--- config.mk ---
export PLATFORM = ihp-sg13g2
export DESIGN_NAME = seven_seg_rx
export DESIGN_NICKNAME = d
export VERILOG_FILES = /design/src/rtl/seven_seg_rx.sv
export SDC_FILE = /design/constraint.sdc
export NUM_CORES = 1
export LEC_CHECK = 0
export ABC_AREA = 0
export BUFFER_PORTS_ARGS = -buffer_cell sg13g2_buf_2
export CAP_MARGIN = 25
export CORE_UTILIZATION = 50
export CTS_CLUSTER_SIZE = 6
export DETAILED_ROUTE_END_ITERATION = 10
export HOLD_SLACK_MARGIN = 0.03
export PLACE_DENSITY = 0.8
export SLEW_MARGIN = 15
export SYNTH_ARGS = -nofsm -noshare
export SYNTH_HDL_FRONTEND = slang
export SYNTH_SLANG_ARGS = --single-unit
--- constraint.sdc ---
create_clock -name clk -period 1.25 [get_ports clk]
set_clock_uncertainty 0.1 [all_clocks]
set_input_delay 0 -clock clk [delete_from_list [all_inputs] [get_ports clk]]
set_output_delay 0 -clock clk [all_outputs]
set_load 0.02 [all_outputs]
--- src/rtl/seven_seg_rx.sv ---
// Seven-segment receiver: qualifies each segment pattern by stability and
// decodes it back to the 3-bit display code, flagging patterns the driver never emits.
module seven_seg_rx #(
    parameter int STABLE_CYCLES = 4,
    parameter int ERR_W         = 8
) (
    input  logic             clk,
    input  logic             rst,
    input  logic             seg_a,
    input  logic             seg_b,
    input  logic             seg_c,
    input  logic             seg_d,
    input  logic             seg_e,
    input  logic             seg_f,
    input  logic             seg_g,
    output logic [2:0]       code,
    output logic             code_valid,
    output logic             code_other,
    output logic             stable,
    output logic             invalid,
    output logic [ERR_W-1:0] err_count
);

    localparam logic [7:0] CNT_MAX = 8'(STABLE_CYCLES);

    typedef enum logic [1:0] {
        SETTLE  = 2'd0,
        LOCKED  = 2'd1,
        INVALID = 2'd2
    } state_t;

    // Returns {legal, other, code}.
    function automatic logic [4:0] decode(input logic [6:0] p);
        logic [4:0] r;
        case (p)
            7'b1111110: r = 5'b10_000;
            7'b0110000: r = 5'b10_001;
            7'b1101101: r = 5'b10_010;
            7'b1111001: r = 5'b10_011;
            7'b1001111: r = 5'b11_100;
            default:    r = 5'b00_000;
        endcase
        return r;
    endfunction

    logic [6:0] pat;
    logic [6:0] seg_p0;
    logic [7:0] cnt_p0;
    logic [4:0] dec_p0;
    state_t     state;

    assign pat    = {seg_a, seg_b, seg_c, seg_d, seg_e, seg_f, seg_g};
    assign dec_p0 = decode(seg_p0);

    // Stage 0: sample the lines and count consecutive identical samples.
    always_ff @(posedge clk or posedge rst) begin
        if (rst) begin
            seg_p0 <= '0;
            cnt_p0 <= '0;
        end else begin
            seg_p0 <= pat;
            if (cnt_p0 == 8'd0 || pat != seg_p0)
                cnt_p0 <= 8'd1;
            else if (cnt_p0 < CNT_MAX)
                cnt_p0 <= cnt_p0 + 8'd1;
        end
    end

    // Stage 1: lock/invalid FSM on the registered sample and count.
    always_ff @(posedge clk or posedge rst) begin
        if (rst) begin
            state      <= SETTLE;
            code       <= 3'b000;
            code_other <= 1'b0;
            code_valid <= 1'b0;
            stable     <= 1'b0;
            invalid    <= 1'b0;
            err_count  <= '0;
        end else begin
            code_valid <= 1'b0;
            case (state)
                SETTLE: begin
                    if (cnt_p0 == CNT_MAX) begin
                        if (dec_p0[4]) begin
                            state      <= LOCKED;
                            stable     <= 1'b1;
                            code       <= dec_p0[2:0];
                            code_other <= dec_p0[3];
                            code_valid <= 1'b1;
                        end else begin
                            state   <= INVALID;
                            invalid <= 1'b1;
                            if (err_count != {ERR_W{1'b1}})
                                err_count <= err_count + {{(ERR_W-1){1'b0}}, 1'b1};
                        end
                    end
                end
                LOCKED, INVALID: begin
                    if (cnt_p0 < CNT_MAX) begin
                        state   <= SETTLE;
                        stable  <= 1'b0;
                        invalid <= 1'b0;
                    end
                end
                default: begin
                    state   <= SETTLE;
                    stable  <= 1'b0;
                    invalid <= 1'b0;
                end
            endcase
        end
    end

endmodule
--- ihp-sg13g2_excerpts/config.mk ---
# From ihp-sg13g2/config.mk (excerpt)
# A value set with ?= is a default, which the design's own settings replace.
export DONT_USE_CELLS += \
sg13g2_lgcp_1 \
sg13g2_sighold \
sg13g2_slgcp_1 \
sg13g2_dfrbp_2
export CORE_MARGIN ?= 17.5
export PLACE_DENSITY ?= 0.65
export MIN_ROUTING_LAYER    ?= Metal2
export MAX_ROUTING_LAYER    ?= Metal5
--- ihp-sg13g2_excerpts/tech.lef ---
# From ihp-sg13g2/lef/sg13g2_tech.lef (excerpt)
LAYER Metal1
  TYPE ROUTING ;
  DIRECTION HORIZONTAL ;
  PITCH 0.42 ;
  WIDTH 0.16 ;
END Metal1
LAYER Metal2
  TYPE ROUTING ;
  DIRECTION VERTICAL ;
  PITCH 0.48 ;
  WIDTH 0.20 ;
END Metal2
LAYER Metal3
  TYPE ROUTING ;
  DIRECTION HORIZONTAL ;
  PITCH 0.42 ;
  WIDTH 0.20 ;
END Metal3
LAYER Metal4
  TYPE ROUTING ;
  DIRECTION VERTICAL ;
  PITCH 0.48 ;
  WIDTH 0.20 ;
END Metal4
LAYER Metal5
  TYPE ROUTING ;
  DIRECTION HORIZONTAL ;
  PITCH 0.42 ;
  WIDTH 0.20 ;
END Metal5
# From ihp-sg13g2/lef/sg13g2_stdcell.lef (excerpt)
SITE CoreSite
  CLASS CORE ;
  SIZE 0.48 BY 3.78 ;
END CoreSite
--- ihp-sg13g2_excerpts/setRC.tcl ---
# From ihp-sg13g2/setRC.tcl (excerpt)
# Resistance in kohm and capacitance in pF, per um of wire. Final timing uses extracted values instead.
set_layer_rc -layer Metal2 -resistance 2.53519E-03 -capacitance 1.69121E-04
set_layer_rc -layer Metal3 -resistance 1.54329E-03 -capacitance 1.82832E-04
set_layer_rc -layer Metal4 -resistance 6.31424E-04 -capacitance 1.66454E-04
set_layer_rc -layer Metal5 -resistance 6.84051E-04 -capacitance 8.57431E-05
set_wire_rc -signal -resistance 2.07259E-03 -capacitance 1.73072E-04
set_wire_rc -clock -resistance 2.48603E-03 -capacitance 1.44812E-04
--- ihp-sg13g2_excerpts/cells.lib ---
/* An excerpt, not the whole library; the values are those that the flow read. Cells: for some kinds
   of gate, the type with the most instances after synthesis of run 1. Some cells of the worst setup
   path after layout of run 1 are included. Some of that path's arcs have their delay table, in
   full. Of an arc's conditions, only those that set its delay on the path are kept. Everything else
   is left out. */
/* ihp-sg13g2/lib/sg13g2_stdcell_typ_1p20V_25C.lib */
library (sg13g2_stdcell_typ_1p20V_25C) {
  delay_model : table_lookup;
  capacitive_load_unit (1,pf);
  leakage_power_unit : "1pW";
  time_unit : "1ns";
  voltage_unit : "1V";
  input_threshold_pct_fall : 50;
  input_threshold_pct_rise : 50;
  nom_temperature : 25;
  nom_voltage : 1.2;
  output_threshold_pct_fall : 50;
  output_threshold_pct_rise : 50;
  slew_lower_threshold_pct_fall : 20;
  slew_lower_threshold_pct_rise : 20;
  slew_upper_threshold_pct_fall : 80;
  slew_upper_threshold_pct_rise : 80;
  operating_conditions (sg13g2_stdcell_typ_1p20V_25C) {
    process : 1;
    temperature : 25;
    voltage : 1.2;
  }
  lu_table_template (TIMING_DELAY_7x7ds1) {
    variable_1 : input_net_transition;
    variable_2 : total_output_net_capacitance;
  }
  cell (sg13g2_a221oi_1) {
    area : 14.5152;
    pin (Y) {
      direction : "output";
      function : "!((A1*A2)+(B1*B2)+C1)";
      timing () {
        related_pin : "A1";
        timing_sense : negative_unate;
        timing_type : combinational;
        when : "(A2 * !B1 * !B2 * !C1)";
        cell_fall (TIMING_DELAY_7x7ds1) {
          index_1 ("0.0186, 0.0966, 0.174, 0.3294, 0.6408, 1.263, 2.5074");
          index_2 ("0.001, 0.0234, 0.039, 0.0648, 0.108, 0.18, 0.3");
          values ( \
            "0.0513112, 0.151401, 0.216943, 0.323935, 0.502083, 0.797444, 1.28912", \
            "0.0874307, 0.193523, 0.25923, 0.36619, 0.54412, 0.839857, 1.33134", \
            "0.111719, 0.232021, 0.300224, 0.408135, 0.586031, 0.881494, 1.37388", \
            "0.147314, 0.294523, 0.372509, 0.488092, 0.669152, 0.964636, 1.45568", \
            "0.197578, 0.389442, 0.485829, 0.623048, 0.824796, 1.13196, 1.62447", \
            "0.264848, 0.524419, 0.650969, 0.827479, 1.07415, 1.42764, 1.95458", \
            "0.351872, 0.70733, 0.880998, 1.11602, 1.44133, 1.88687, 2.51316" \
          );
        }
      }
    }
    pin (A1) {
      direction : "input";
      capacitance : 0.00296655;
      rise_capacitance : 0.00294125;
      fall_capacitance : 0.00299185;
    }
    pin (A2) {
      direction : "input";
      capacitance : 0.00300247;
      rise_capacitance : 0.00305076;
      fall_capacitance : 0.00295419;
    }
    pin (B1) {
      direction : "input";
      capacitance : 0.00292453;
      rise_capacitance : 0.00291621;
      fall_capacitance : 0.00293285;
    }
    pin (B2) {
      direction : "input";
      capacitance : 0.00302059;
      rise_capacitance : 0.00308525;
      fall_capacitance : 0.00295594;
    }
    pin (C1) {
      direction : "input";
      capacitance : 0.0028559;
      rise_capacitance : 0.00293337;
      fall_capacitance : 0.00277843;
    }
  }
  cell (sg13g2_and2_1) {
    area : 9.072;
    cell_leakage_power : 137.61;
    pin (X) {
      direction : "output";
      function : "(A*B)";
    }
    pin (A) {
      direction : "input";
      capacitance : 0.00254256;
      rise_capacitance : 0.00254437;
      fall_capacitance : 0.00254074;
    }
    pin (B) {
      direction : "input";
      capacitance : 0.00253612;
      rise_capacitance : 0.0025895;
      fall_capacitance : 0.00248274;
    }
  }
  cell (sg13g2_dfrbpq_1) {
    area : 48.9888;
    cell_leakage_power : 510.516;
    pin (Q) {
      direction : "output";
      function : "IQ";
    }
    pin (CLK) {
      direction : "input";
      capacitance : 0.00276968;
      rise_capacitance : 0.00296935;
      fall_capacitance : 0.00253673;
    }
    pin (D) {
      direction : "input";
      capacitance : 0.00141962;
      rise_capacitance : 0.00140953;
      fall_capacitance : 0.00142972;
    }
    pin (RESET_B) {
      direction : "input";
      capacitance : 0.00508666;
      rise_capacitance : 0.00509659;
      fall_capacitance : 0.00507838;
    }
    ff (IQ,IQN) {
      clear : "RESET_B'";
      clocked_on : "CLK";
      next_state : "D";
    }
  }
  cell (sg13g2_nand2_1) {
    area : 7.2576;
    cell_leakage_power : 81.2456;
    pin (Y) {
      direction : "output";
      function : "!(A*B)";
    }
    pin (A) {
      direction : "input";
      capacitance : 0.00288593;
      rise_capacitance : 0.00292764;
      fall_capacitance : 0.00284422;
    }
    pin (B) {
      direction : "input";
      capacitance : 0.00297812;
      rise_capacitance : 0.00309603;
      fall_capacitance : 0.0028602;
    }
  }
  cell (sg13g2_nand2b_2) {
    area : 14.5152;
    pin (Y) {
      direction : "output";
      function : "!(!A_N*B)";
      timing () {
        related_pin : "A_N";
        timing_sense : positive_unate;
        timing_type : combinational;
        cell_fall (TIMING_DELAY_7x7ds1) {
          index_1 ("0.0186, 0.0966, 0.174, 0.3294, 0.6408, 1.263, 2.5074");
          index_2 ("0.001, 0.0468, 0.078, 0.1296, 0.216, 0.36, 0.6");
          values ( \
            "0.0842136, 0.188233, 0.254974, 0.364938, 0.548765, 0.855287, 1.36588", \
            "0.122387, 0.226631, 0.293458, 0.40356, 0.587554, 0.894106, 1.40512", \
            "0.148539, 0.254066, 0.320917, 0.431082, 0.615266, 0.92166, 1.43262", \
            "0.18721, 0.295218, 0.362141, 0.472347, 0.656424, 0.963047, 1.47398", \
            "0.240283, 0.354225, 0.421262, 0.53126, 0.715459, 1.02227, 1.53309", \
            "0.305728, 0.43165, 0.497936, 0.608675, 0.79228, 1.09934, 1.60973", \
            "0.386684, 0.53154, 0.601177, 0.71073, 0.894434, 1.20021, 1.71059" \
          );
        }
      }
    }
    pin (A_N) {
      direction : "input";
      capacitance : 0.00219968;
      rise_capacitance : 0.00223209;
      fall_capacitance : 0.00216728;
    }
    pin (B) {
      direction : "input";
      capacitance : 0.00561566;
      rise_capacitance : 0.00570838;
      fall_capacitance : 0.00552294;
    }
  }
  cell (sg13g2_nor2_2) {
    area : 10.8864;
    pin (Y) {
      direction : "output";
      function : "!(A+B)";
      timing () {
        related_pin : "B";
        timing_sense : negative_unate;
        timing_type : combinational;
        cell_rise (TIMING_DELAY_7x7ds1) {
          index_1 ("0.0186, 0.0966, 0.174, 0.3294, 0.6408, 1.263, 2.5074");
          index_2 ("0.001, 0.0234, 0.039, 0.0648, 0.108, 0.18, 0.3");
          values ( \
            "0.0310609, 0.0993172, 0.144975, 0.219761, 0.344584, 0.552478, 0.899323", \
            "0.0515849, 0.133242, 0.179925, 0.255235, 0.380412, 0.588677, 0.935714", \
            "0.062146, 0.161613, 0.212425, 0.289809, 0.415365, 0.623506, 0.970105", \
            "0.0767924, 0.204997, 0.266687, 0.354271, 0.486423, 0.696637, 1.04305", \
            "0.0960221, 0.26652, 0.346924, 0.456857, 0.612191, 0.839146, 1.19266", \
            "0.121341, 0.34647, 0.454533, 0.599503, 0.797765, 1.07213, 1.46405", \
            "0.153764, 0.45101, 0.594452, 0.790402, 1.05603, 1.41106, 1.90204" \
          );
        }
      }
    }
    pin (A) {
      direction : "input";
      capacitance : 0.00580332;
      rise_capacitance : 0.0057576;
      fall_capacitance : 0.00584904;
    }
    pin (B) {
      direction : "input";
      capacitance : 0.00560432;
      rise_capacitance : 0.00575112;
      fall_capacitance : 0.00545751;
    }
  }
  cell (sg13g2_o21ai_1) {
    area : 9.072;
    cell_leakage_power : 126.64;
    pin (Y) {
      direction : "output";
      function : "!((A1+A2)*B1)";
    }
    pin (A1) {
      direction : "input";
      capacitance : 0.00337155;
      rise_capacitance : 0.00346418;
      fall_capacitance : 0.00327892;
    }
    pin (A2) {
      direction : "input";
      capacitance : 0.0033406;
      rise_capacitance : 0.00352754;
      fall_capacitance : 0.00315366;
    }
    pin (B1) {
      direction : "input";
      capacitance : 0.00320963;
      rise_capacitance : 0.00329962;
      fall_capacitance : 0.00311964;
    }
  }
  cell (sg13g2_xnor2_1) {
    area : 14.5152;
    cell_leakage_power : 194.767;
    pin (Y) {
      direction : "output";
      function : "!(A^B)";
    }
    pin (A) {
      direction : "input";
      capacitance : 0.00562179;
      rise_capacitance : 0.00565498;
      fall_capacitance : 0.0055886;
    }
    pin (B) {
      direction : "input";
      capacitance : 0.00508831;
      rise_capacitance : 0.00510961;
      fall_capacitance : 0.00506701;
    }
  }
}
# --- Word-level counts from Yosys, hierarchy flattened ---
# Cells that the tools add are included.
word_totals:
  inputBits: 9
  wordCells: 54
  reg_bits: 32
op_classes:
  n_lt_le_gt_ge: 1
  mux: 17
  n_reduce_logical: 10
  addsub: 2
  bitwise_logic: 1
  eq_ne: 14
ops:
  columns: ["cell", "n"]
  rows:
  - ["7-bit equality test (second input constant)", 4]
  - ["5-bit one-hot mux with 5 select lines", 1]
  - ["8-bit by 1-bit adder with 8-bit output (second input constant)", 2]
  - ["8-bit two-way mux", 2]
  - ["3-bit AND reduction", 3]
  - ["8-bit by 3-bit equality test with 1-bit output (second input constant)", 1]
  - ["8-bit zero test", 1]
  - ["8-bit by 3-bit < comparator with 1-bit output (second input constant)", 1]
  - ["1-bit two-way mux", 8]
  - ["2-bit != test (second input constant)", 4]
  - ["8-bit != test (second input constant)", 1]
  - ["7-bit by 6-bit equality test with 1-bit output (second input constant)", 1]
  - ["7-bit != test", 1]
  - ["2-bit two-way mux", 3]
  - ["1-bit one-hot mux with 2 select lines", 2]
  - ["2-bit one-hot mux with 2 select lines", 1]
  - ["4-bit AND reduction", 1]
  - ["2-bit by 1-bit equality test with 1-bit output (second input constant)", 1]
  - ["2-bit equality test (second input constant)", 1]
  - ["2-bit zero test", 1]
  - ["2-bit AND reduction", 1]
  - ["2-bit nonzero test", 1]
  - ["2-bit OR reduction", 1]
  - ["1-bit logical OR", 1]
  - ["1-bit NOT", 1]

# --- Longest topological paths before layout ---
# Gate-level depths: netlist of run 1.
logic_depth:
  word_depth: 5
  depth_mapped: 5

# --- Worst setup path after synthesis of run 1 ---
# No wires, ideal clock.
synth_path:
  path_kind: "reg2reg"
  from: "register err_count[2]"
  to: "register err_count[5]"
  setup_ns: 0.125
  required_time_ns: 1.025
  setup_slack_ns: 0.011
  stages_incl_launch_ff: 6
  arrival_time_ns: 1.014
  period_less_slack_ns: 1.239
  path_cell_list: "dfrbpq_1 and4_1 and3_1 a221oi_1 nand4_1 xnor2_1"
synth_via:
  elab_chain_len: 2
  word_cells_on_any_way: 3
  cone_classes: "add/sub: 1; eq/ne: 1; reduce/logical: 1"
synth_lines:
  columns: ["element", "line", "source"]
  rows:
  - ["start: declaration", "21", "output logic [ERR_W-1:0] err_count"]
  - ["start signal: assignment", "94", "err_count <= err_count + {{(ERR_W-1){1'b0}}, 1'b1};"]
  - ["branches (longest 2 deep; another with 8-bit by 1-bit adder with 8-bit output)", null, null]
# Parallel ways; which one is timed is not known.
# A chain may end at the register's enable or synchronous reset.

# --- Final worst setup path of run 1 ---
layout_path:
  from: "register seg_p0[5]"
  to: "register code[0]"
layout_via:
  elab_chain_len: 3
  word_cells_on_any_way: 7
  cone_classes: "eq/ne: 5; mux: 1; reduce/logical: 1"
layout_lines:
  columns: ["element", "line", "source"]
  rows:
  - ["start: declaration", "47", "logic [6:0] seg_p0;"]
  - ["start signal: assignment", "61", "seg_p0 <= pat;"]
  - ["7-bit equality test or 7-bit by 6-bit equality test with 1-bit output (tied branches)", "35", "case (p)"]
  - ["5-bit one-hot mux with 5 select lines *", "35", null]
  - ["3-bit AND reduction (no source line)", null, null]
  - ["end signal: assignment", "87", "code <= dec_p0[2:0];"]
  - ["end: declaration", "16", "output logic [2:0] code,"]
# Every way passes the cells marked *; elsewhere a longest branch is shown, timed or not.

# --- Use of the excerpt's cells after synthesis of run 1 ---
synth_cell_usage:
  columns: ["lib_cell", "n", "area_um2"]
  rows:
  - ["dfrbpq_1", 31, 1518.7]
  - ["xnor2_1", 13, 188.7]
  - ["and2_1", 11, 99.8]
  - ["nand2_1", 10, 72.6]
  - ["o21ai_1", 8, 72.6]
  - ["a221oi_1", 2, 29.0]
  - ["nor2_2", 1, 10.9]
  - ["other types (19)", 52, 558.8]
  - ["all cells", 128, 2551.0]

# --- Slew, load and delay along the final worst setup path of run 1 ---
# With extracted wires. A load is pins plus wire; the timer also models wire resistance, so a delay can differ from the table's value at that load.
layout_launch:
  path_kind: "reg2reg"
  launch_clk_at_ns: 0.2153
layout_arcs:
  columns: ["lib_cell", "pins", "edge_in_out", "input_wire_delay_ns", "input_slew_ns", "fanout", "output_load_pF", "arc_delay_ns"]
  rows:
  - ["dfrbpq_2", "CLK->Q", "rise->fall", 0.0000, 0.0368, 4, 0.0215, 0.2032]
  - ["nand2b_2", "A_N->Y", "fall->fall", 0.0003, 0.0456, 2, 0.0118, 0.1220]
  - ["o21ai_1", "A1->Y", "fall->rise", 0.0002, 0.0541, 2, 0.0089, 0.1358]
  - ["buf_2", "A->X", "rise->rise", 0.0001, 0.1206, 2, 0.0078, 0.1117]
  - ["a221oi_1", "A1->Y", "rise->fall", 0.0000, 0.0318, 2, 0.0115, 0.1048]
  - ["nor2_2", "B->Y", "fall->rise", 0.0002, 0.1125, 5, 0.0234, 0.1391]
  - ["mux2_1", "S->X", "rise->fall", 0.0002, 0.1200, 1, 0.0022, 0.1821]
layout_capture:
  arrival_time_ns: 1.2150
  required_time_ns: 1.2495
  setup_slack_ns: 0.0345

==> out/metrics.cfg, run 1 <==
[outcome]
status=finished, final reports clean

[logic_synthesis]
synth_top_cell_area_share_pct=59.5
avgSynthCellArea_um2=19.9
synth-seq-cells=31
ys_types=26
synth_fp_nets=137
synth.area.top_cells=dfrbpq_1 (60%), xnor2_1 (7.4%), and2_1 (3.9%)
syn-instance-count=128
synth_top_area_cell=dfrbpq_1
ys_seq_area_share_pct=59.5
netlist_area_um2=2550
yosys_warnings=1

[global_routing]
grt_pass1_wl_um=6570
grt_max_degree=9
grt_pass1_vias=1131
antenna_found_initial=0
grt_util_all_layers_pct=5.38
grt_overflow=0

[sta]
min_period_over_period_pct=97.2
fin_ws_ps=34.5
setup-violations-final=0
min_period_ps=1220
maxSlewViolCount=0
fanout_violations=0
fmax_mhz=823
hold_viol=0
tightest_slew_ps=218
rsz0062_at_grt=true
relSlewSlack_pct=91.3

[cts]
htree_levels=3
cts_tree=done
clkLatencyLatePin_ps=220
cts.sinks=31
cts_buffer_depth=2
clockRootBuffer=buf_4
numCtsBuffers=9
clk_pin_slew_ps=40

[setup_path]
criticalPathCategory=reg2reg
path_cells=nand2b_2 -> o21ai_1 -> buf_2 -> a221oi_1 -> nor2_2 -> mux2_1
cp_slowest_cell=dfrbpq_2
arrival_ps=1220
max_stage_delay_ps=200
critPathLaunchType=register
crit_fanout=5
crit_required_ps=1250
endpoint_kind=register

[final_layout]
finish.instance_area_um2=3290
final_common_cell=buf_2
final_nets=206
layoutNonFillerInstCount=196
antenna_cells=0
syn_to_final_growth_pct=29.1
final_cell_mix=buf_2 (28), dfrbpq_1 (27), buf_1 (21), xnor2_1 (13), and2_1 (11)
fill_cells=214
layout-drive-gt1-share_pct=25.0

[placement]
port_buffers=23
dp_slack_ps=-7.08
placed_cell_area_um2=2920
dp_cells=171
post-dp-hpwl_um=3100
finalWeightedCongestion=0.490

[floorplanning]
die_area_um2=11300
tapCellCount=0
num_rows=18
die_y_um=106
initial_core_util_pct=52.8
die_w_um=106
core_area_um2=4830
ios=24

[detailed_routing]
wl_metal4_um=62
routed_wl_um=4140
routedWlPerCell_um=21.1
post-route-drc-count=0
wirelength_metal2_um=2400
ant_nets=0
vias=1129
top_layer_used=Metal4
drtPass1Iterations=4
drt_iter0_drc=77
avgViaCountPerCell=5.76
wl_metal3_um=1670

[power]
cellPowerDensity_nw_per_um2=584
irDropWorstVdd_mv=6.25
p_leak_uw=0.121

[hold_path]
min_path_type=in2reg

[run]
cap_violations=0

[flip-flops by register name, summed over array words and instances, names as in the netlist]
signal and cells:
cnt_p0 8, err_count 8, code 3, stable 1, invalid 1, seg_p0 7
code_valid 1, state 2
[path summary, 6_finish.rpt]
path                       startpoint            to  slack [ps]  cells past startpoint
max                         seg_p0[5]       code[0]          30                      6
min                             seg_e     seg_p0[2]         150                      2
max reg2reg                 seg_p0[5]       code[0]          30                      6
min reg2reg                 cnt_p0[6]     cnt_p0[6]         170                      1
max in group asynchronous         rst  err_count[5]         360                      4
min in group asynchronous         rst     seg_p0[0]         400                      3
[synth_stat cells]
cell,instances
a221oi_1,2
and4_1,2
and2_1,11
nand3_1,8
nor3_1,3
nand2_1,10
nand2b_1,4
o21ai_1,8
nor4_2,2
mux2_1,3
nand4_1,3
buf_1,1
nor4_1,1
xnor2_1,13
or3_1,1
nor2_1,6
nand3b_1,2
dfrbpq_1,31
a21oi_1,3
nor2_2,1
xor2_1,3
a21o_1,1
or4_1,1
and3_1,2
inv_1,4
nor2b_1,2
[power breakdown]
part / switching [uW] / total, uW / internal, uW
clock network: 224 / 489 / 265
logic: 37.4 / 83.6 / 46.2
registers: 8.89 / 1350 / 1340
[layout make-up]
type                       count  area [um^2]  share of cell area (%)
clock inverter                 1         5.44                   0.165
inverter                       4         21.8                   0.661
multi-input combinational     92         1030                    31.1
clock buffer                   9          131                    3.97
sequential                    31         1530                    46.3
timing repair buffer          59          584                    17.7
[through the flow]
stage / hold slack [ps] / power, uW / utilization [%] / setup TNS [ps]
2_1_floorplan: -67.8 / 1390 / - / 0
3_3_place_gp: 1.62 / 1420 / 60.5 / 0
3_5_place_dp: 1.97 / 1420 / 60.5 / -10.0
4_1_cts: 150 / 1920 / 66.4 / 0
5_1_grt: 137 / 1990 / 68.1 / -73.4
6_report: 153 / 1920 / 68.1 / 0
[critical path: cells and delay by family (launching register included)]
kind                   cells  cell delay (ps)
muxes                      1              180
buffers and inverters      1              110
AOI/OAI and AO/OA          2              240
and+or+nand+nor            2              260
DFF                        1              200
[cells by family after synthesis]
family | synth area share [%]
multiplexers | 2.13
flip-flops | 59.5
buffers and inverters | 1.14
XOR/XNOR | 9.10
AO/OA/AOI/OAI | 5.55
AND/OR/NAND/NOR | 22.5
[metal layers]
metal	global-route usage, %	up-vias
Metal5	0	-
Metal4	0	0
Metal3	7.16	16
Metal2	15.4	505
Metal1	-	608
[repair_timing]
action	4_1_cts	5_1_grt
pin swaps	1	8
setup buffers	1	7
endpoints found under the setup margin	2	21
hold buffers	8	0
hold endpoints to repair	9	0
resized for setup	2	9
Power figures use the tool's default switching activity.
==> inputs of run 2 (changes only) <==
--- a/config.mk
+++ b/config.mk
@@ -8,12 +8,12 @@
 export ABC_AREA = 0
 export BUFFER_PORTS_ARGS = -buffer_cell sg13g2_buf_2
 export CAP_MARGIN = 25
-export CORE_UTILIZATION = 50
+export CORE_UTILIZATION = 59
 export CTS_CLUSTER_SIZE = 6
 export DETAILED_ROUTE_END_ITERATION = 10
 export HOLD_SLACK_MARGIN = 0.03
-export PLACE_DENSITY = 0.8
-export SLEW_MARGIN = 15
+export PLACE_DENSITY = 0.88
+export SLEW_MARGIN = 20
 export SYNTH_ARGS = -nofsm -noshare
 export SYNTH_HDL_FRONTEND = slang
 export SYNTH_SLANG_ARGS = --single-unit
==> constraint.sdc (replaced) <==
create_clock -name clk -period 1.5 [get_ports clk]
set_clock_uncertainty 0.1 [all_clocks]
set_input_delay 0 -clock clk [delete_from_list [all_inputs] [get_ports clk]]
set_output_delay 0 -clock clk [all_outputs]
set_load 0.02 [all_outputs]
==> run 2 against run 1 <==
Against the previous run: register-to-register slack better by 90 ps; setup slack better by 85 ps; cell count down 12%; cell area down 8.7%; clock power down 41%; sequential share of layout area up 4.1 points; combinational power down 31%; global-route usage up 0.80 points; largest cell class unchanged; largest power group unchanged; highest routed layer unchanged.
==> out/metrics.cfg, run 2 (synthesis gave the netlist of run 1 again) <==
[power]
power_frac_clock_pct=19.6  ; was 25.4%
power_uw=1470  ; was 1920 uW
netSwitchingFraction_pct=13.9  ; was 14.1%
cellPowerDensity_nw_per_um2=487  ; was 584 nW/um^2
power.internal_uw=1260  ; was 1650 uW
seqPwrFrac_pct=76.5  ; was 70.2%
irDropWorstVdd_mv=3.88  ; was 6.25 mV
pwr-share-comb_pct=3.9  ; was 4.3%
p_leak_uw=0.0941  ; was 0.121 uW
power.switching_uw=204  ; was 270 uW

[sta]
relSlewSlack_pct=85.0  ; was 91.3%
maxSlewViolCount=0  ; unchanged
rsz0062_at_grt=false  ; was true
setup-tns-final_ps=0  ; unchanged
fmax_mhz=725  ; was 823 MHz
setup-violations-final=0  ; unchanged
hold_viol=0  ; unchanged
fanout_violations=0  ; unchanged
min_period_ps=1380  ; was 1220 ps
tightest_slew_ps=376  ; was 218 ps
min_period_over_period_pct=92.0  ; was 97.2%

[detailed_routing]
drt_iter0_drc=124  ; was 77
routedWlPerCell_um=22.9  ; was 21.1 um
routed_wl_um=3960  ; was 4140 um
ant_nets=0  ; unchanged
drtPass1Iterations=4  ; unchanged
vias=1048  ; was 1129
avgViaCountPerCell=6.06  ; was 5.76
post-route-drc-count=0  ; unchanged

[setup_path]
criticalPathCategory=reg2reg  ; unchanged
cp_slowest_cell=a221oi_1  ; was dfrbpq_2
crit_fanout=7  ; was 5
endpoint_kind=register  ; unchanged
r2r-start=seg_p0[0]  ; was seg_p0[5]
cp_top_family=compound AO/OA/AOI/OAI gates  ; was simple AND/OR/NAND/NOR gates
max_stage_delay_ps=380  ; was 200 ps
arrival_ps=1390  ; was 1220 ps
crit_start=seg_p0[0]  ; was seg_p0[5]
path_buf_inv=0  ; was 1
crit_required_ps=1510  ; was 1250 ps
path_cells=nand3b_1 -> o21ai_1 -> a221oi_1 -> nand4_1 -> xnor2_1  ; was nand2b_2 -> o21ai_1 -> buf_2 -> a221oi_1 -> nor2_2 -> mux2_1
critPathLaunchType=register  ; unchanged

[final_layout]
syn_to_final_growth_pct=17.9  ; was 29.1%
utilization_pct=71.7  ; was 68.1%
layoutNonFillerInstCount=173  ; was 196
fill_cells=177  ; was 214
antenna_cells=0  ; unchanged
final_nets=183  ; was 206
final_common_cell=buf_2  ; unchanged
final_cell_mix=buf_2 (33), dfrbpq_1 (31), xnor2_1 (13), and2_1 (11), nand2_1 (10)  ; was buf_2 (28), dfrbpq_1 (27), buf_1 (21), xnor2_1 (13), and2_1 (11)
reg_top3=cnt_p0: 8 flops, err_count: 8 flops, seg_p0: 7 flops  ; unchanged
layout-drive-gt1-share_pct=20.8  ; was 25.0%

[cts]
cts_hold_buffers=7  ; was 8
cts_setup_buffers=0  ; was 1
cts.sinks=31  ; unchanged
htree_levels=3  ; unchanged
cts_resized=0  ; was 2
clk_pin_slew_ps=50  ; was 40 ps
numCtsBuffers=9  ; unchanged
clkLatencyLatePin_ps=220  ; about the same
cts_buffer_depth=2  ; unchanged
clockRootBuffer=buf_2  ; was buf_4
cts_tree=done  ; unchanged

[global_routing]
antenna_found_initial=0  ; unchanged
grt_pass1_wl_um=6540  ; was 6570 um
grt_pass1_vias=1071  ; was 1131
grt_max_degree=9  ; unchanged
grt_overflow=0  ; unchanged
grt_util_all_layers_pct=6.18  ; was 5.38%

[placement]
dp_cells=155  ; was 171
port_buffers=23  ; unchanged
post-dp-hpwl_um=3080  ; was 3100 um
finalWeightedCongestion=0.470  ; was 0.490

[floorplanning]
core_area_um2=4190  ; was 4830 um^2
die_y_um=101  ; was 106 um
ios=24  ; unchanged
tapCellCount=0  ; unchanged
initial_core_util_pct=60.8  ; was 52.8%
num_rows=17  ; was 18
die_w_um=101  ; was 106 um
die_area_um2=10200  ; was 11300 um^2

[hold_path]
min_path_type=in2reg  ; unchanged
min_from=seg_g  ; was seg_e

[outcome]
status=finished, final reports clean  ; unchanged

[run]
cap_violations=0  ; unchanged

==> run 2: routing by layer <==
| metal | global-route usage, % | wire (um) |
|---|---|---|
| Metal2 | 17.2 | 2280 |
| Metal3 | 8.11 | 1480 |
| Metal4 | 0.648 | 198 |
| Metal5 | 0 | 0 |
==> run 2: worst register-to-register path, stage delays in order, from the launching register on <==
cell and delay (ps):
dfrbpq_1 250, nand3b_1 110, o21ai_1 100, a221oi_1 380, nand4_1 200, xnor2_1 120
==> run 2: metrics by stage <==
step           setup slack, ps  hold WS (ps)  cell area (um^2)
2_1_floorplan              261         -67.8              2550
3_3_place_gp               204          2.55              2790
3_5_place_dp               153          2.41              2790
4_1_cts                    134          33.3              2990
5_1_grt                   14.7           113              3010
6_report                   120           149              3010
==> run 2: path summary, 6_finish.rpt <==
kind | cells past startpoint | endpoint | slack (ps)
setup / recovery | 5 | err_count[5] | 120
hold / removal | 2 | seg_p0[0] | 150
setup reg to reg | 5 | err_count[5] | 120
hold reg to reg | 1 | cnt_p0[6] | 180
max in group asynchronous | 5 | code_valid | 500
min in group asynchronous | 3 | seg_p0[1] | 420
==> run 2: power by group through the flow <==
stage	Clock (uW)	Sequential, uW	Combinational (uW)
detailed placement	0	1140	45.0
floorplan	0	1130	28.2
global placement	0	1140	42.6
global route	331	1120	63.4
finish	287	1120	57.7
CTS	296	1120	56.1
==> run 2: cell type report <==
cell class / instances / area [um^2] / share of cell area (%)
clock buffer: 9 / 81.6 / 2.71
clock inverter: 1 / 5.44 / 0.181
inverter: 4 / 21.8 / 0.724
multi-input combinational: 92 / 1000 / 33.4
sequential: 31 / 1520 / 50.5
timing repair buffer: 36 / 377 / 12.5
==> inputs of run 3 (changes only) <==
--- a/config.mk
+++ b/config.mk
@@ -8,11 +8,12 @@
 export ABC_AREA = 0
 export BUFFER_PORTS_ARGS = -buffer_cell sg13g2_buf_2
 export CAP_MARGIN = 25
-export CORE_UTILIZATION = 59
+export CORE_UTILIZATION = 61
+export CTS_BUF_LIST = sg13g2_buf_8
 export CTS_CLUSTER_SIZE = 6
 export DETAILED_ROUTE_END_ITERATION = 10
 export HOLD_SLACK_MARGIN = 0.03
-export PLACE_DENSITY = 0.88
+export PLACE_DENSITY = 0.91
 export SLEW_MARGIN = 20
 export SYNTH_ARGS = -nofsm -noshare
 export SYNTH_HDL_FRONTEND = slang
==> run 3 against run 2 <==
Against the previous run: wire length is 3.0% higher; die area is 2.1% lower; cell area is 4.0% higher; via count is 3.0% lower; global-route usage is 0.29 points higher; largest power group unchanged; highest routed layer unchanged.
==> out/metrics.cfg, run 3 (synthesis gave the netlist of run 1 again) <==
[sta]
fmax_mhz=725  ; about the same
hold_viol=0  ; unchanged
rsz0062_at_grt=false  ; unchanged
min_period_ps=1380  ; about the same
min_period_over_period_pct=91.9  ; was 92.0%
fin_ws_ps=121  ; was 120 ps
tightest_slew_ps=406  ; was 376 ps
relSlewSlack_pct=83.8  ; was 85.0%
setup-violations-final=0  ; unchanged
fanout_violations=0  ; unchanged
maxSlewViolCount=0  ; unchanged
setup-tns-final_ps=0  ; unchanged

[setup_path]
criticalPathCategory=reg2reg  ; unchanged
arrival_ps=1320  ; was 1390 ps
crit_fanout=7  ; unchanged
r2r-start=seg_p0[0]  ; unchanged
endpoint_kind=register  ; unchanged
critPathLaunchType=register  ; unchanged
rr_endpoint=err_count[3]  ; was err_count[5]
reg2reg_depth=5  ; unchanged
crit_start=seg_p0[0]  ; unchanged
reg2reg_slack_ps=120  ; about the same
crit_required_ps=1440  ; was 1510 ps

[detailed_routing]
routed_wl_um=4080  ; was 3960 um
ant_nets=0  ; unchanged
vias=1017  ; was 1048
drtPass1Iterations=4  ; unchanged
routedWlPerCell_um=23.6  ; was 22.9 um
post-route-drc-count=0  ; unchanged
avgViaCountPerCell=5.88  ; was 6.06
drt_iter0_drc=53  ; was 124

[power]
cellPowerDensity_nw_per_um2=591  ; was 487 nW/um^2
p_leak_uw=0.0735  ; was 0.0941 uW
seqPwrFrac_pct=61.0  ; was 76.5%
power_frac_clock_pct=35.9  ; was 19.6%
irDropWorstVdd_mv=4.29  ; was 3.88 mV
power.switching_uw=259  ; was 204 uW
power.internal_uw=1590  ; was 1260 uW
pwr-share-comb_pct=3.1  ; was 3.9%
netSwitchingFraction_pct=14.0  ; was 13.9%

[cts]
numCtsBuffers=9  ; unchanged
cts_buffer_depth=2  ; unchanged
clk_pin_slew_ps=30  ; was 50 ps
cts.sinks=31  ; unchanged
cts_resized=0  ; unchanged
clockRootBuffer=buf_8  ; was buf_2
htree_levels=3  ; unchanged
cts_tree=done  ; unchanged
clkLatencyLatePin_ps=160  ; was 220 ps

[floorplanning]
core_area_um2=3890  ; was 4190 um^2
tapCellCount=0  ; unchanged
initial_core_util_pct=65.6  ; was 60.8%
num_rows=16  ; was 17
die_w_um=99.7  ; was 101 um
die_area_um2=9930  ; was 10200 um^2
die_y_um=99.7  ; was 101 um
ios=24  ; unchanged

[final_layout]
fill_cells=137  ; was 177
antenna_cells=0  ; unchanged
final_common_cell=dfrbpq_1  ; was buf_2
final_nets=183  ; unchanged
reg_top3=cnt_p0: 8 flops, err_count: 8 flops, seg_p0: 7 flops  ; unchanged
final_cell_mix=dfrbpq_1 (31), buf_2 (24), xnor2_1 (13), and2_1 (11), nand2_1 (10)  ; was buf_2 (33), dfrbpq_1 (31), xnor2_1 (13), and2_1 (11), nand2_1 (10)
layout-drive-gt1-share_pct=20.8  ; unchanged
syn_to_final_growth_pct=22.7  ; was 17.9%
layoutNonFillerInstCount=173  ; unchanged
utilization_pct=80.5  ; was 71.7%

[hold_path]
min_path_type=in2async  ; was in2reg

[global_routing]
grt_overflow=0  ; unchanged
grt_pass1_wl_um=6790  ; was 6540 um
antenna_found_initial=0  ; unchanged
grt_util_all_layers_pct=6.47  ; was 6.18%
grt_max_degree=9  ; unchanged
grt_pass1_vias=1086  ; was 1071

[placement]
post-dp-hpwl_um=3110  ; was 3080 um
dp_cells=156  ; was 155
port_buffers=23  ; unchanged
finalWeightedCongestion=0.496  ; was 0.470
dp_slack_ps=148  ; was 153 ps

[outcome]
status=finished, final reports clean  ; unchanged

[run]
cap_violations=0  ; unchanged

-- run 3: changes by cell type in the layout (fill, tap and decap cells not counted), sizes merged --
cell / delta
dlygate4sd3: -1
buf: +1
-- run 3: final cells by class --
type                       count  area [um^2]  area share [%]
sequential                    31         1520            48.5
multi-input combinational     92         1000            32.1
timing repair buffer          36          368            11.8
clock buffer                   9          212            6.78
inverter                       4         21.8           0.696
clock inverter                 1         5.44           0.174
-- run 3: how the worst max path moves through the flow --
| stage | to | slack [ps] | depth (start not counted) |
|---|---|---|---|
| 5_1_grt | code[0] | 20 | 5 |
| 2_1_floorplan | err_count[5] | 260 | 5 |
| 3_3_place_gp | err_count[3] | 190 | 5 |
| 4_1_cts | err_count[3] | 140 | 5 |
| 6_report | err_count[3] | 120 | 5 |
| 3_5_place_dp | err_count[3] | 150 | 5 |
-- run 3: critical path, stage by stage, from the launching register on --
cell and delay, ps:
dfrbpq_1 250, nand3b_1 120, o21ai_1 100, a221oi_1 380
nand4_1 200, xnor2_1 120
-- run 3: power groups by stage --
stage / clock (uW) / sequential (uW) / combinational [uW]
CTS: 670 / 1130 / 57.8
global route: 707 / 1130 / 63.4
detailed placement: 0 / 1140 / 46.9
finish: 663 / 1130 / 57.9
floorplan: 0 / 1130 / 28.2
global placement: 0 / 1140 / 44.1
-- run 3: metrics by stage --
step | hold slack, ps | power, uW | instance area [um^2]
after detailed placement | 3.52 | 1180 | 2800
after global placement | 1.95 | 1180 | 2800
after CTS | 62.5 | 1860 | 3130
after floorplan | -67.8 | 1160 | 2550
final | 70.5 | 1850 | 3130
after global routing | 88.4 | 1900 | 3130
-- run 3: what timing repair did --
item / in CTS / in global routing
hold buffers: 7 / 0
setup buffers: 0 / 0
hold endpoints to repair: 7 / 0
-- run 3: metal layers --
layer	track usage [%]	vias up	routed length, um
Metal3	9.58	18	1710
Metal1	-	557	-
Metal4	0.150	0	71
Metal5	0	-	0
Metal2	17.1	442	2290
